## src/rtl/spi_bridge.sv

```systemverilog
// SPI mode-0 slave front end for the PWM register interface: oversamples the SPI pins
// on clk, deserialises MOSI into bytes and serialises data_out onto MISO.
module spi_bridge #(
  parameter int SCLK_RATIO_MIN = 16
) (
  input  logic       clk,
  input  logic       rst_n,
  input  logic       sclk,
  input  logic       cs_n,
  input  logic       mosi,
  output logic       miso,
  output logic       byte_sync,
  output logic [7:0] data_in,
  input  logic [7:0] data_out
);

  logic       sclk_m, sclk_s, sclk_d;
  logic       cs_m, cs_s, cs_d;
  logic       mosi_m, mosi_s;
  logic [6:0] rx;
  logic [7:0] tx;
  logic [2:0] bit_cnt;
  logic       rise, fall, active, cs_fall;

  always_ff @(posedge clk or negedge rst_n) begin
    if (!rst_n) begin
      sclk_m <= 1'b0;
      sclk_s <= 1'b0;
      sclk_d <= 1'b0;
      cs_m   <= 1'b1;
      cs_s   <= 1'b1;
      cs_d   <= 1'b1;
      mosi_m <= 1'b0;
      mosi_s <= 1'b0;
    end else begin
      sclk_m <= sclk;
      sclk_s <= sclk_m;
      sclk_d <= sclk_s;
      cs_m   <= cs_n;
      cs_s   <= cs_m;
      cs_d   <= cs_s;
      mosi_m <= mosi;
      mosi_s <= mosi_m;
    end
  end

  assign rise    = sclk_s & ~sclk_d;
  assign fall    = ~sclk_s & sclk_d;
  assign active  = ~cs_s;
  assign cs_fall = ~cs_s & cs_d;

  // Deselect has priority over any sclk edge seen in the same cycle.
  always_ff @(posedge clk or negedge rst_n) begin
    if (!rst_n) begin
      rx        <= '0;
      tx        <= '0;
      bit_cnt   <= '0;
      data_in   <= '0;
      byte_sync <= 1'b0;
    end else if (!active) begin
      rx        <= '0;
      bit_cnt   <= '0;
      byte_sync <= 1'b0;
    end else begin
      byte_sync <= 1'b0;
      if (rise) begin
        rx      <= {rx[5:0], mosi_s};
        bit_cnt <= bit_cnt + 3'd1;
        if (bit_cnt == 3'd7) begin
          data_in   <= {rx, mosi_s};
          byte_sync <= 1'b1;
        end
      end
      if (cs_fall || (fall && bit_cnt == 3'd0))
        tx <= data_out;
      else if (fall)
        tx <= {tx[6:0], 1'b0};
    end
  end

  assign miso = active & tx[7];

  // Consecutive sclk rises must be at least half the minimum ratio apart.
  for (genvar i = 1; i < SCLK_RATIO_MIN / 2; i++) begin : g_rate_chk
    assert property (@(posedge clk) disable iff (!rst_n) rise |-> !$past(rise, i));
  end

endmodule
```

## config.mk

```make
export PLATFORM = ihp-sg13g2
export DESIGN_NAME = spi_bridge
export DESIGN_NICKNAME = d
export VERILOG_FILES = /design/src/rtl/spi_bridge.sv
export SDC_FILE = /design/constraint.sdc
export NUM_CORES = 1
export LEC_CHECK = 0
export BUFFER_PORTS_ARGS = -buffer_cell sg13g2_buf_2
export CORE_MARGIN = 22
export CORE_UTILIZATION = 50
export CTS_CLUSTER_DIAMETER = 50
export CTS_CLUSTER_SIZE = 8
export DETAILED_ROUTE_END_ITERATION = 12
export GPL_TIMING_DRIVEN = 0
export PLACE_DENSITY = 0.81
export SETUP_SLACK_MARGIN = 0.05
export SYNTH_ARGS = -nofsm -noshare
export SYNTH_HDL_FRONTEND = slang
export SYNTH_SLANG_ARGS = --single-unit
export TNS_END_PERCENT = 20
```

## constraint.sdc

```tcl
create_clock -name clk -period 1.2 [get_ports clk]
set_input_delay 0.06 -clock clk [delete_from_list [all_inputs] [get_ports clk]]
set_output_delay 0.06 -clock clk [all_outputs]
set_load 0.05 [all_outputs]
```

==> flow_metrics.py, run 1 <==
metrics = {
    "floorplanning": {
        "nWellTaps": 0,
        "start_util_pct": 53.13,
        "ios": 23,
        "num_rows": 18,
        "fp.dieH_um": 115.9,
        "die_x_um": 115.9,
        "core_area_um2": 4866,
        "die_area_um2": 13440,
    },
    "placed_design": {
        "place_congestion": 0.4997,
        "dpl-instance-area_um2": 2858,
        "io_buffers": 22,
        "hpwl_um": 2919,
    },
    "power_and_ir_drop": {
        "ir_worst_vdd_v": 0.009043,
        "power_leakage_uw": 0.1290,
        "powerDensity_nw_per_um2": 737.3,
    },
    "detailed_routing": {
        "drt_iter0_drc": 33,
        "ant_nets": 0,
        "wl_um": 4196,
        "drc": 0,
        "avgViaCountPerCell": 5.571,
        "routedWlPerCell_um": 23.98,
        "vias": 975,
        "firstDrtPassIters": 4,
    },
    "min_path": {
        "hp-class": "input pin to register",
        "worstHoldStart": "data_out[5]",
    },
    "clock_tree": {
        "clock_latency_ps": 210,
        "htree_levels": 3,
        "cts_tree": "done",
        "root_buffer": "buf_4",
        "numCtsBuffers": 9,
        "clk_pin_slew_ps": 40,
        "clockBufferDepth": 2,
        "cts_sinks": 35,
    },
    "sta": {
        "tightest_slew_ps": 226.0,
        "rsz0062_at_grt": "true",
        "finalCriticalPeriod_ps": 1112,
        "hold_viol": 0,
        "fin_skew_ps": 2.930,
        "maxSlewHeadroom_pct": 90.99,
        "hold_ws_ps": 20.62,
        "fmax_mhz": 899.1,
        "setup_viol": 0,
        "drv_fanout": 0,
        "period_share_pct": 92.69,
        "final-max-slew-violation-count": 0,
    },
    "critical_path": {
        "critPathMaxFanout": 8,
        "r2r-start": "bit_cnt[0]$_DFFE_PN0P_",
        "critPathTopFamily": "compound AO/OA/AOI/OAI gates",
        "required_ps": 1280,
        "cp_data_arrival_time_ps": 1200,
        "cp-startpoint": "bit_cnt[0]$_DFFE_PN0P_",
        "critPathKind": "register to register",
        "critPathCaptureType": "register",
        "critPathBufInv": 2,
        "worst_path_max_delay_cell": "dfrbpq_1",
        "path_cells": "nor3_1, a22oi_1, buf_2, buf_1, a21oi_1, a22oi_1",
        "cpPeakStageDelay_ps": 200,
        "crit_top_cell": "a22oi_1",
        "start_kind": "register",
    },
    "synthesis": {
        "netlist.area_leader.share_pct": 66.32,
        "synth_nets": 125,
        "ys.warnings.count": 1,
        "synthCells": 112,
        "yosys_most_used_dff": "dfrbpq_1",
        "synth_xor_area_share_pct": 1.684,
        "yosys.area_share.simple_pct": 9.405,
        "synth_cell_types": 20,
        "yosysTopAreaCell": "dfrbpq_1",
        "netlist_area_um2": 2586,
        "synth_comb_area_leader": "multiplexers",
        "synthTopCellsByCount": "dfrbpq_1 (35), and2_1 (11), inv_1 (9)",
        "synth-seq-area-share_pct": 66.32,
        "avgSynthCellArea_um2": 23.09,
        "synth_area_leaders": "dfrbpq_1 (66%), mux2_1 (5.6%), mux2_2 (5.4%)",
        "ys_seq_elements": 35,
        "synth_most_common_cell": "dfrbpq_1",
        "synthMuxAreaShare_pct": 11.02,
        "synth_compound_area_share_pct": 6.866,
    },
    "cells_and_area": {
        "final_nets": 185,
        "diodes": 0,
        "syn_to_final_growth_pct": 24.63,
        "finalInstanceArea_um2": 3222,
        "fill_cells": 214,
        "drive_gt1_share_pct": 26.86,
    },
    "grt": {
        "grt_use_metal4_pct": 0.1045,
        "grt_pass1_vias": 1020,
        "track_usage_pct": 4.476,
        "grt_overflow_total": 0,
        "antenna_found_initial": 0,
        "busiest_layer": "Metal2",
        "use_metal2_pct": 11.67,
        "grt_first_pass_wirelength_um": 6444,
        "grt_max_degree": 9,
        "grtUsagemetal3_pct": 6.766,
    },
    "run_status": {
        "run_status": "completed",
    },
    "run": {
        "maxCapViolations": 0,
    },
}
==> worst reg2reg max path: stages, from the launching register on <==
cell,delay (ps)
dfrbpq_1,200
nor3_1,160
a22oi_1,160
buf_2,120
buf_1,140
a21oi_1,120
a22oi_1,80
==> registers in the layout, summed over array words and instances (netlist names) <==
name,flops
bit_cnt,3
byte_sync,1
cs_d,1
cs_m,1
cs_s,1
data_in,8
mosi_m,1
mosi_s,1
rx,7
sclk_d,1
sclk_m,1
sclk_s,1
tx,8
==> metrics by stage <==
stage               utilization (%)  worst slack [ps]  std cells  setup TNS [ps]  total power [uW]
finish                        66.22             87.76        175               0              2376
global route                  66.22            -4.270        175          -4.270              2452
CTS                           65.14             48.26        169               0              2384
detailed placement            58.72            -307.3        144           -2411              1817
global placement              57.23             210.6        134               0              1799
floorplan                         -             257.3        112               0              1758
==> cell families (layout without fill, tap and decap cells) <==
family / Yosys count / in the layout
flops: 35 / 35
simple gates: 27 / 27
compound gates: 18 / 18
mux: 15 / 15
buf+inv: 14 / 77
xor+xnor: 3 / 3
==> worst paths after layout <==
| kind | to | cells after the start | slack, ps |
|---|---|---|---|
| max in group asynchronous | data_in[7]$_DFFE_PN0P_ | 4 | 420 |
| setup / recovery | tx[1]$_DFFE_PN0P_ | 6 | 90 |
| hold reg to reg | cs_s$_DFF_PN1_ | 0 | 200 |
| setup reg to reg | tx[1]$_DFFE_PN0P_ | 6 | 90 |
| min in group asynchronous | rx[2]$_DFFE_PN0P_ | 2 | 220 |
| hold / removal | tx[5]$_DFFE_PN0P_ | 3 | 20 |
==> power by group <==
| group | internal [uW] | switching, uW | total [uW] |
|---|---|---|---|
| logic | 81.2 | 79.0 | 160 |
| clock network | 287 | 266 | 553 |
| registers | 1640 | 22.7 | 1660 |
| total | 2010 | 368 | 2380 |
==> what timing repair did <==
item                                    4_1_cts  5_1_grt
pin swaps                                     1        3
gates resized for setup                       7        1
gates cloned                                  0        0
setup buffers                                 9        7
endpoints found under the setup margin        8       17
hold buffers                                  3        0
hold endpoints to repair                      3        0
==> cell type report <==
cell class	count	area, um2	share of cell area [%]
buffer	5	72.58	2.252
clock buffer	9	130.6	4.054
clock inverter	5	27.22	0.8446
inverter	9	48.99	1.520
multi-input combinational	63	749.3	23.25
sequential	35	1716	53.27
timing repair buffer	49	477.2	14.81
==> per-layer routing <==
metal	part of all wire, %	wire [um]	vias up
Metal1	-	-	529
Metal2	54	2278	414
Metal3	41	1723	32
Metal4	4.6	195	0
Metal5	0	0	-
==> placed cells by master, fill, tap and decap left out <==
cell,instances
dfrbpq_1,34
buf_2,24
buf_1,23
inv_1,14
and2_1,11
buf_4,9
a21oi_1,8
a22oi_1,8
mux2_1,8
nand2b_1,7
mux2_2,7
nand2_1,4
buf_8,3
dlygate4sd3_1,3
xnor2_1,2
o21ai_1,2
xor2_1,1
nor2b_2,1
nand3_1,1
nor2_2,1
nor2b_1,1
nor3_1,1
buf_16,1
dfrbpq_2,1
No activity file was read; power rests on OpenSTA's default activity.
==> run 2, diff against run 1 <==
--- a/config.mk
+++ b/config.mk
@@ -13,6 +13,7 @@
 export DETAILED_ROUTE_END_ITERATION = 12
 export GPL_TIMING_DRIVEN = 0
 export PLACE_DENSITY = 0.81
+export RECOVER_POWER = 100
 export SETUP_SLACK_MARGIN = 0.05
 export SYNTH_ARGS = -nofsm -noshare
 export SYNTH_HDL_FRONTEND = slang
==> constraint.sdc (replaced) <==
create_clock -name clk -period 1.2 [get_ports clk]
set_input_delay 0.06 -clock clk [delete_from_list [all_inputs] [get_ports clk]]
set_output_delay 0.06 -clock clk [all_outputs]
set_load 0.02 [all_outputs]
==> run 2 against run 1 <==
Compared with the run above: final cell count unchanged; register-to-register slack about the same; global-route usage unchanged; core utilization down 0.41 points; worst setup slack worse by 0.96 ps; sequential power about the same; cell area down 0.62%; hold slack worse by 3.0 ps; combinational power down 3%; largest cell class unchanged.
==> flow_metrics.py, run 2 (synthesis results as in run 1) <==
metrics = {
    "min_path": {
        "worstHoldStart": "data_out[5]",
        "hold_path_end": "tx[5]$_DFFE_PN0P_",
        "whs_path_depth": 3,
        "hp-class": "input pin to register",
    },
    "critical_path": {
        "path_cells": "nor3_1, a22oi_1, buf_2, buf_1, a21oi_1, a22oi_1",
        "crit_top_cell": "a22oi_1",
        "r2r_end": "tx[1]$_DFFE_PN0P_",
        "reg2regPathDepth": 6,
        "worst_path_max_delay_cell": "dfrbpq_1",
        "critPathKind": "register to register",
        "r2r_setup_slack_ps": 90,
        "critPathMaxFanout": 8,
        "critPathCaptureType": "register",
        "cpPeakStageDelay_ps": 200,
        "r2r-start": "bit_cnt[0]$_DFFE_PN0P_",
        "critPathTopFamily": "compound AO/OA/AOI/OAI gates",
        "cp_data_arrival_time_ps": 1200,
        "required_ps": 1290,
        "start_kind": "register",
        "critPathBufInv": 2,
    },
    "grt": {
        "grt_first_pass_wirelength_um": 6444,
        "antenna_found_initial": 0,
        "grt_overflow_total": 0,
        "grt_pass1_vias": 1020,
        "grt_max_degree": 9,
        "track_usage_pct": 4.476,
    },
    "placed_design": {
        "io_buffers": 22,
        "hpwl_um": 2919,
        "place_congestion": 0.4997,
        "dpl-instance-area_um2": 2858,
    },
    "detailed_routing": {
        "drt_iter0_drc": 38,
        "vias": 979,
        "routedWlPerCell_um": 23.90,
        "drc": 0,
        "avgViaCountPerCell": 5.594,
        "firstDrtPassIters": 4,
        "wl_um": 4182,
        "ant_nets": 0,
    },
    "cells_and_area": {
        "layout_commonest_cell": "dfrbpq_1",
        "syn_to_final_growth_pct": 23.86,
        "final_cell_mix": "dfrbpq_1 (35), buf_1 (33), inv_1 (14), buf_2 (14), and2_1 (11)",
        "reg_top3": "data_in: 8 flops, tx: 8 flops, rx: 7 flops",
        "drive_gt1_share_pct": 20.57,
        "diodes": 0,
        "final_nets": 185,
        "finalInstanceArea_um2": 3202,
    },
    "floorplanning": {
        "die_area_um2": 13440,
        "fp.dieH_um": 115.9,
        "num_rows": 18,
        "ios": 23,
        "nWellTaps": 0,
        "start_util_pct": 53.13,
        "die_x_um": 115.9,
        "core_area_um2": 4866,
    },
    "sta": {
        "final-max-slew-violation-count": 0,
        "setup_viol": 0,
        "finalCriticalPeriod_ps": 1113,
        "hold_ws_ps": 17.65,
        "period_share_pct": 92.77,
        "tightest_slew_ps": 232.2,
        "drv_fanout": 0,
        "rsz0062_at_grt": "true",
        "maxSlewHeadroom_pct": 90.74,
        "fmax_mhz": 898.3,
        "hold_viol": 0,
        "fin_skew_ps": 3.415,
    },
    "clock_tree": {
        "clk_pin_slew_ps": 40,
        "htree_levels": 3,
        "numCtsBuffers": 9,
        "cts_tree": "done",
        "root_buffer": "buf_4",
        "cts_sinks": 35,
        "clockBufferDepth": 2,
        "clock_latency_ps": 220,
    },
    "run": {
        "maxCapViolations": 0,
    },
    "power_and_ir_drop": {
        "power_leakage_uw": 0.1285,
        "powerDensity_nw_per_um2": 740.5,
        "ir_worst_vdd_v": 0.009062,
    },
    "run_status": {
        "run_status": "completed",
    },
}
-- run 2: cell types whose count changed in the layout (fill, tap and decap cells not counted) --
cell,previous run,this run
dfrbpq_2,1,0
buf_2,24,14
dfrbpq_1,34,35
buf_1,23,33
-- run 2: power breakdown --
part	total [uW]	switching (uW)	internal, uW
clock network	555	268	287
logic	155	74.6	80.2
registers	1660	22.8	1640
total	2370	365	2010
-- run 2: worst max-delay path by stage --
| stage | startpoint | to | slack, ps | depth (start not counted) |
|---|---|---|---|---|
| floorplan | sclk_s$_DFF_PN0_ | data_in[0]$_DFFE_PN0P_ | 260 | 6 |
| global placement | sclk_s$_DFF_PN0_ | data_in[1]$_DFFE_PN0P_ | 210 | 6 |
| detailed placement | sclk_s$_DFF_PN0_ | data_in[6]$_DFFE_PN0P_ | -310 | 8 |
| CTS | sclk_s$_DFF_PN0_ | tx[6]$_DFFE_PN0P_ | 50 | 7 |
| global route | bit_cnt[0]$_DFFE_PN0P_ | tx[1]$_DFFE_PN0P_ | -4 | 6 |
| finish | bit_cnt[0]$_DFFE_PN0P_ | tx[1]$_DFFE_PN0P_ | 90 | 6 |
-- run 2: cell type report --
class,instances,area (um2)
sequential,35,1715
fill,218,1664
multi-input combinational,63,749.3
timing repair buffer,49,459.0
clock buffer,9,130.6
buffer,5,72.58
inverter,9,48.99
clock inverter,5,27.22
-- run 2: repair_timing --
item / 4_1_cts / 5_1_grt
endpoints found under the setup margin: 8 / 17
pin swaps: 1 / 3
gates resized for setup: 7 / 1
hold endpoints to repair: 3 / 0
setup buffers: 9 / 7
hold buffers: 3 / 0
-- run 2: through the flow --
| stage | util, % | std cells | total power [uW] | worst slack [ps] | TNS (ps) |
|---|---|---|---|---|---|
| global route | 65.81 | 175 | 2445 | -4.286 | -4.286 |
| finish | 65.81 | 175 | 2371 | 86.80 | 0 |
| floorplan | - | 112 | 1753 | 258.6 | 0 |
| CTS | 65.14 | 169 | 2379 | 48.26 | 0 |
| global placement | 57.23 | 134 | 1795 | 210.6 | 0 |
| detailed placement | 58.72 | 144 | 1812 | -307.3 | -2411 |
-- run 2: worst reg2reg max path, delay by kind of cell (launching register included) --
kind / cells / stage delay, ps
and+or+nand+nor: 1 / 160
AOI/OAI and AO/OA: 3 / 360
DFF: 1 / 200
buffers and inverters: 2 / 260
-- run 2: layer usage --
metal	part of all wire (%)	global-route usage [%]	wire length [um]
Metal5	0	0	0
Metal4	2.6	0.1045	108
Metal3	41	6.766	1720
Metal2	56	11.67	2353
==> run 3, diff against run 2 <==
--- a/config.mk
+++ b/config.mk
@@ -7,12 +7,12 @@
 export LEC_CHECK = 0
 export BUFFER_PORTS_ARGS = -buffer_cell sg13g2_buf_2
 export CORE_MARGIN = 22
-export CORE_UTILIZATION = 50
+export CORE_UTILIZATION = 35
 export CTS_CLUSTER_DIAMETER = 50
 export CTS_CLUSTER_SIZE = 8
 export DETAILED_ROUTE_END_ITERATION = 12
 export GPL_TIMING_DRIVEN = 0
-export PLACE_DENSITY = 0.81
+export PLACE_DENSITY = 0.62
 export RECOVER_POWER = 100
 export SETUP_SLACK_MARGIN = 0.05
 export SYNTH_ARGS = -nofsm -noshare
==> run 3 against run 2 <==
Compared with the run above: sequential share of layout area is 0.58 points higher; core utilization is 21 points lower; count of clock-buffer cells in the layout stayed put; flip-flop and latch count stayed put; largest power group unchanged; register-to-register slack worse by 20 ps; critical path type unchanged; fmax is 1.9% lower; clock skew is 2.6 ps higher; via count is 2.9% lower; global-route usage is 0.84 points lower; non-clock buffer count is 4 lower; hold slack worse by 4.7 ps.
==> flow_metrics.py, run 3 (synthesis results as in run 1) <==
metrics = {
    "sta": {
        "fin_tns_setup_ps": 0,
        "period_share_pct": 94.56,
        "fmax_mhz": 881.3,
        "hold_ws_ps": 12.94,
        "fin_skew_ps": 5.967,
        "maxSlewHeadroom_pct": 90.92,
        "final-max-slew-violation-count": 0,
        "tightest_slew_ps": 227.7,
        "rsz0062_at_grt": "true",
        "hold_viol": 0,
        "worst_slack_ps": 65.28,
        "finalCriticalPeriod_ps": 1135,
        "drv_fanout": 0,
        "setup_viol": 0,
    },
    "critical_path": {
        "worst_path_max_delay_cell": "dfrbpq_1",
        "endpoint": "tx[5]$_DFFE_PN0P_",
        "cp-startpoint": "sclk_d$_DFF_PN0_",
        "r2r-start": "sclk_d$_DFF_PN0_",
        "cp_data_arrival_time_ps": 1230,
        "cpPeakStageDelay_ps": 190,
        "start_kind": "register",
        "critPathCaptureType": "register",
        "critPathMaxFanout": 8,
        "r2r_end": "tx[5]$_DFFE_PN0P_",
        "critPathKind": "register to register",
        "critPathBufInv": 2,
        "critPathTopFamily": "compound AO/OA/AOI/OAI gates",
        "path_cells": "nor2b_1, o21ai_1, buf_2, buf_1, a21oi_1, a22oi_1",
        "required_ps": 1290,
        "reg2regPathDepth": 6,
        "worstSetupPathDepth": 6,
        "r2r_setup_slack_ps": 70,
    },
    "run_status": {
        "run_status": "completed",
    },
    "floorplanning": {
        "nWellTaps": 0,
        "start_util_pct": 36.39,
        "ios": 23,
        "fp.dieH_um": 130.0,
        "core_area_um2": 7105,
        "num_rows": 22,
        "die_x_um": 130.0,
        "die_area_um2": 16890,
    },
    "clock_tree": {
        "clockBufferDepth": 2,
        "root_buffer": "buf_4",
        "clk_pin_slew_ps": 40,
        "clock_latency_ps": 220,
        "htree_levels": 3,
        "cts_tree": "done",
        "cts_sinks": 35,
        "numCtsBuffers": 9,
    },
    "grt": {
        "grt_pass1_vias": 996,
        "grt_max_degree": 9,
        "antenna_found_initial": 0,
        "grt_first_pass_wirelength_um": 6480,
        "track_usage_pct": 3.640,
        "grt_overflow_total": 0,
    },
    "detailed_routing": {
        "vias": 951,
        "drt_iter0_drc": 42,
        "avgViaCountPerCell": 5.561,
        "drc": 0,
        "firstDrtPassIters": 4,
        "wl_um": 4257,
        "routedWlPerCell_um": 24.89,
        "ant_nets": 0,
    },
    "cells_and_area": {
        "drive_gt1_share_pct": 20.47,
        "fin_util_pct": 44.59,
        "syn_to_final_growth_pct": 22.53,
        "layout_commonest_cell": "dfrbpq_1",
        "final_cell_mix": "dfrbpq_1 (35), buf_1 (28), inv_1 (14)",
        "diodes": 0,
        "reg_top3": "data_in: 8 flops, tx: 8 flops, rx: 7 flops",
        "fill_cells": 427,
        "final_nets": 181,
    },
    "power_and_ir_drop": {
        "ir_worst_vdd_v": 0.003757,
        "powerDensity_nw_per_um2": 751.6,
        "power_leakage_uw": 0.2651,
    },
    "placed_design": {
        "pre_cts_ws_ps": -296.3,
        "place_congestion": 0.4752,
        "io_buffers": 22,
        "hpwl_um": 2989,
    },
    "min_path": {
        "hp-class": "input pin to register",
    },
    "run": {
        "maxCapViolations": 0,
    },
}
## run 3: cell types whose count changed in the layout (fill, tap and decap cells not counted)
cell	previous run	this run
buf_1	33	28
dlygate4sd3_1	3	5
buf_16	1	0
buf_2	14	13
buf_8	3	4
## run 3: final cells by class
class / instances / area, um2 / area share [%]
clock inverter: 5 / 27.22 / 0.8591
buffer: 5 / 70.76 / 2.234
multi-input combinational: 63 / 749.3 / 23.65
clock buffer: 9 / 130.6 / 4.124
inverter: 9 / 48.99 / 1.546
timing repair buffer: 45 / 426.4 / 13.46
sequential: 35 / 1715 / 54.12
## run 3: stage by stage
step	power (uW)	std cells	cell area (um2)
finish	2381	171	3168
global route	2467	171	3168
CTS	2388	164	3128
detailed placement	1814	145	2865
global placement	1797	134	2785
floorplan	1753	112	2586
## run 3: worst reg2reg max path, delay by kind of cell, from the launching register on
family | cells | stage delay [ps]
AOI/OAI and AO/OA | 3 | 380
buffers and inverters | 2 | 280
DFF | 1 | 190
and+or+nand+nor | 1 | 150
## run 3: how the worst min path moves through the flow
stage,startpoint,end,slack [ps],cells past startpoint
after global routing,data_out[4],tx[4]$_DFFE_PN0P_,10,3
after CTS,data_out[5],tx[5]$_DFFE_PN0P_,1,3
after global placement,mosi,mosi_m$_DFF_PN0_,150,1
final,data_out[3],tx[3]$_DFFE_PN0P_,10,3
after detailed placement,mosi,mosi_m$_DFF_PN0_,150,1
after floorplan,mosi,mosi_m$_DFF_PN0_,90,0
## run 3: what timing repair did
item | 4_1_cts | 5_1_grt
gates resized for setup | 6 | 0
setup buffers | 1 | 6
setup endpoints to repair | 10 | 15
pin swaps | 2 | 3
endpoints found under the hold margin | 4 | 1
hold buffers | 4 | 1
## run 3: routing by layer
| metal | global-route usage, % | part of all wire (%) | wire [um] |
|---|---|---|---|
| Metal3 | 5.433 | 39 | 1680 |
| Metal2 | 9.526 | 57 | 2441 |
| Metal4 | 0.1361 | 3.2 | 136 |
| Metal5 | 0 | 0 | 0 |
## run 3: report_power, final
| part | switching [uW] | total [uW] | internal, uW |
|---|---|---|---|
| clock network | 279 | 566 | 287 |
| registers | 23.5 | 1660 | 1640 |
| logic | 74.4 | 152 | 77.5 |
| total | 377 | 2380 | 2000 |
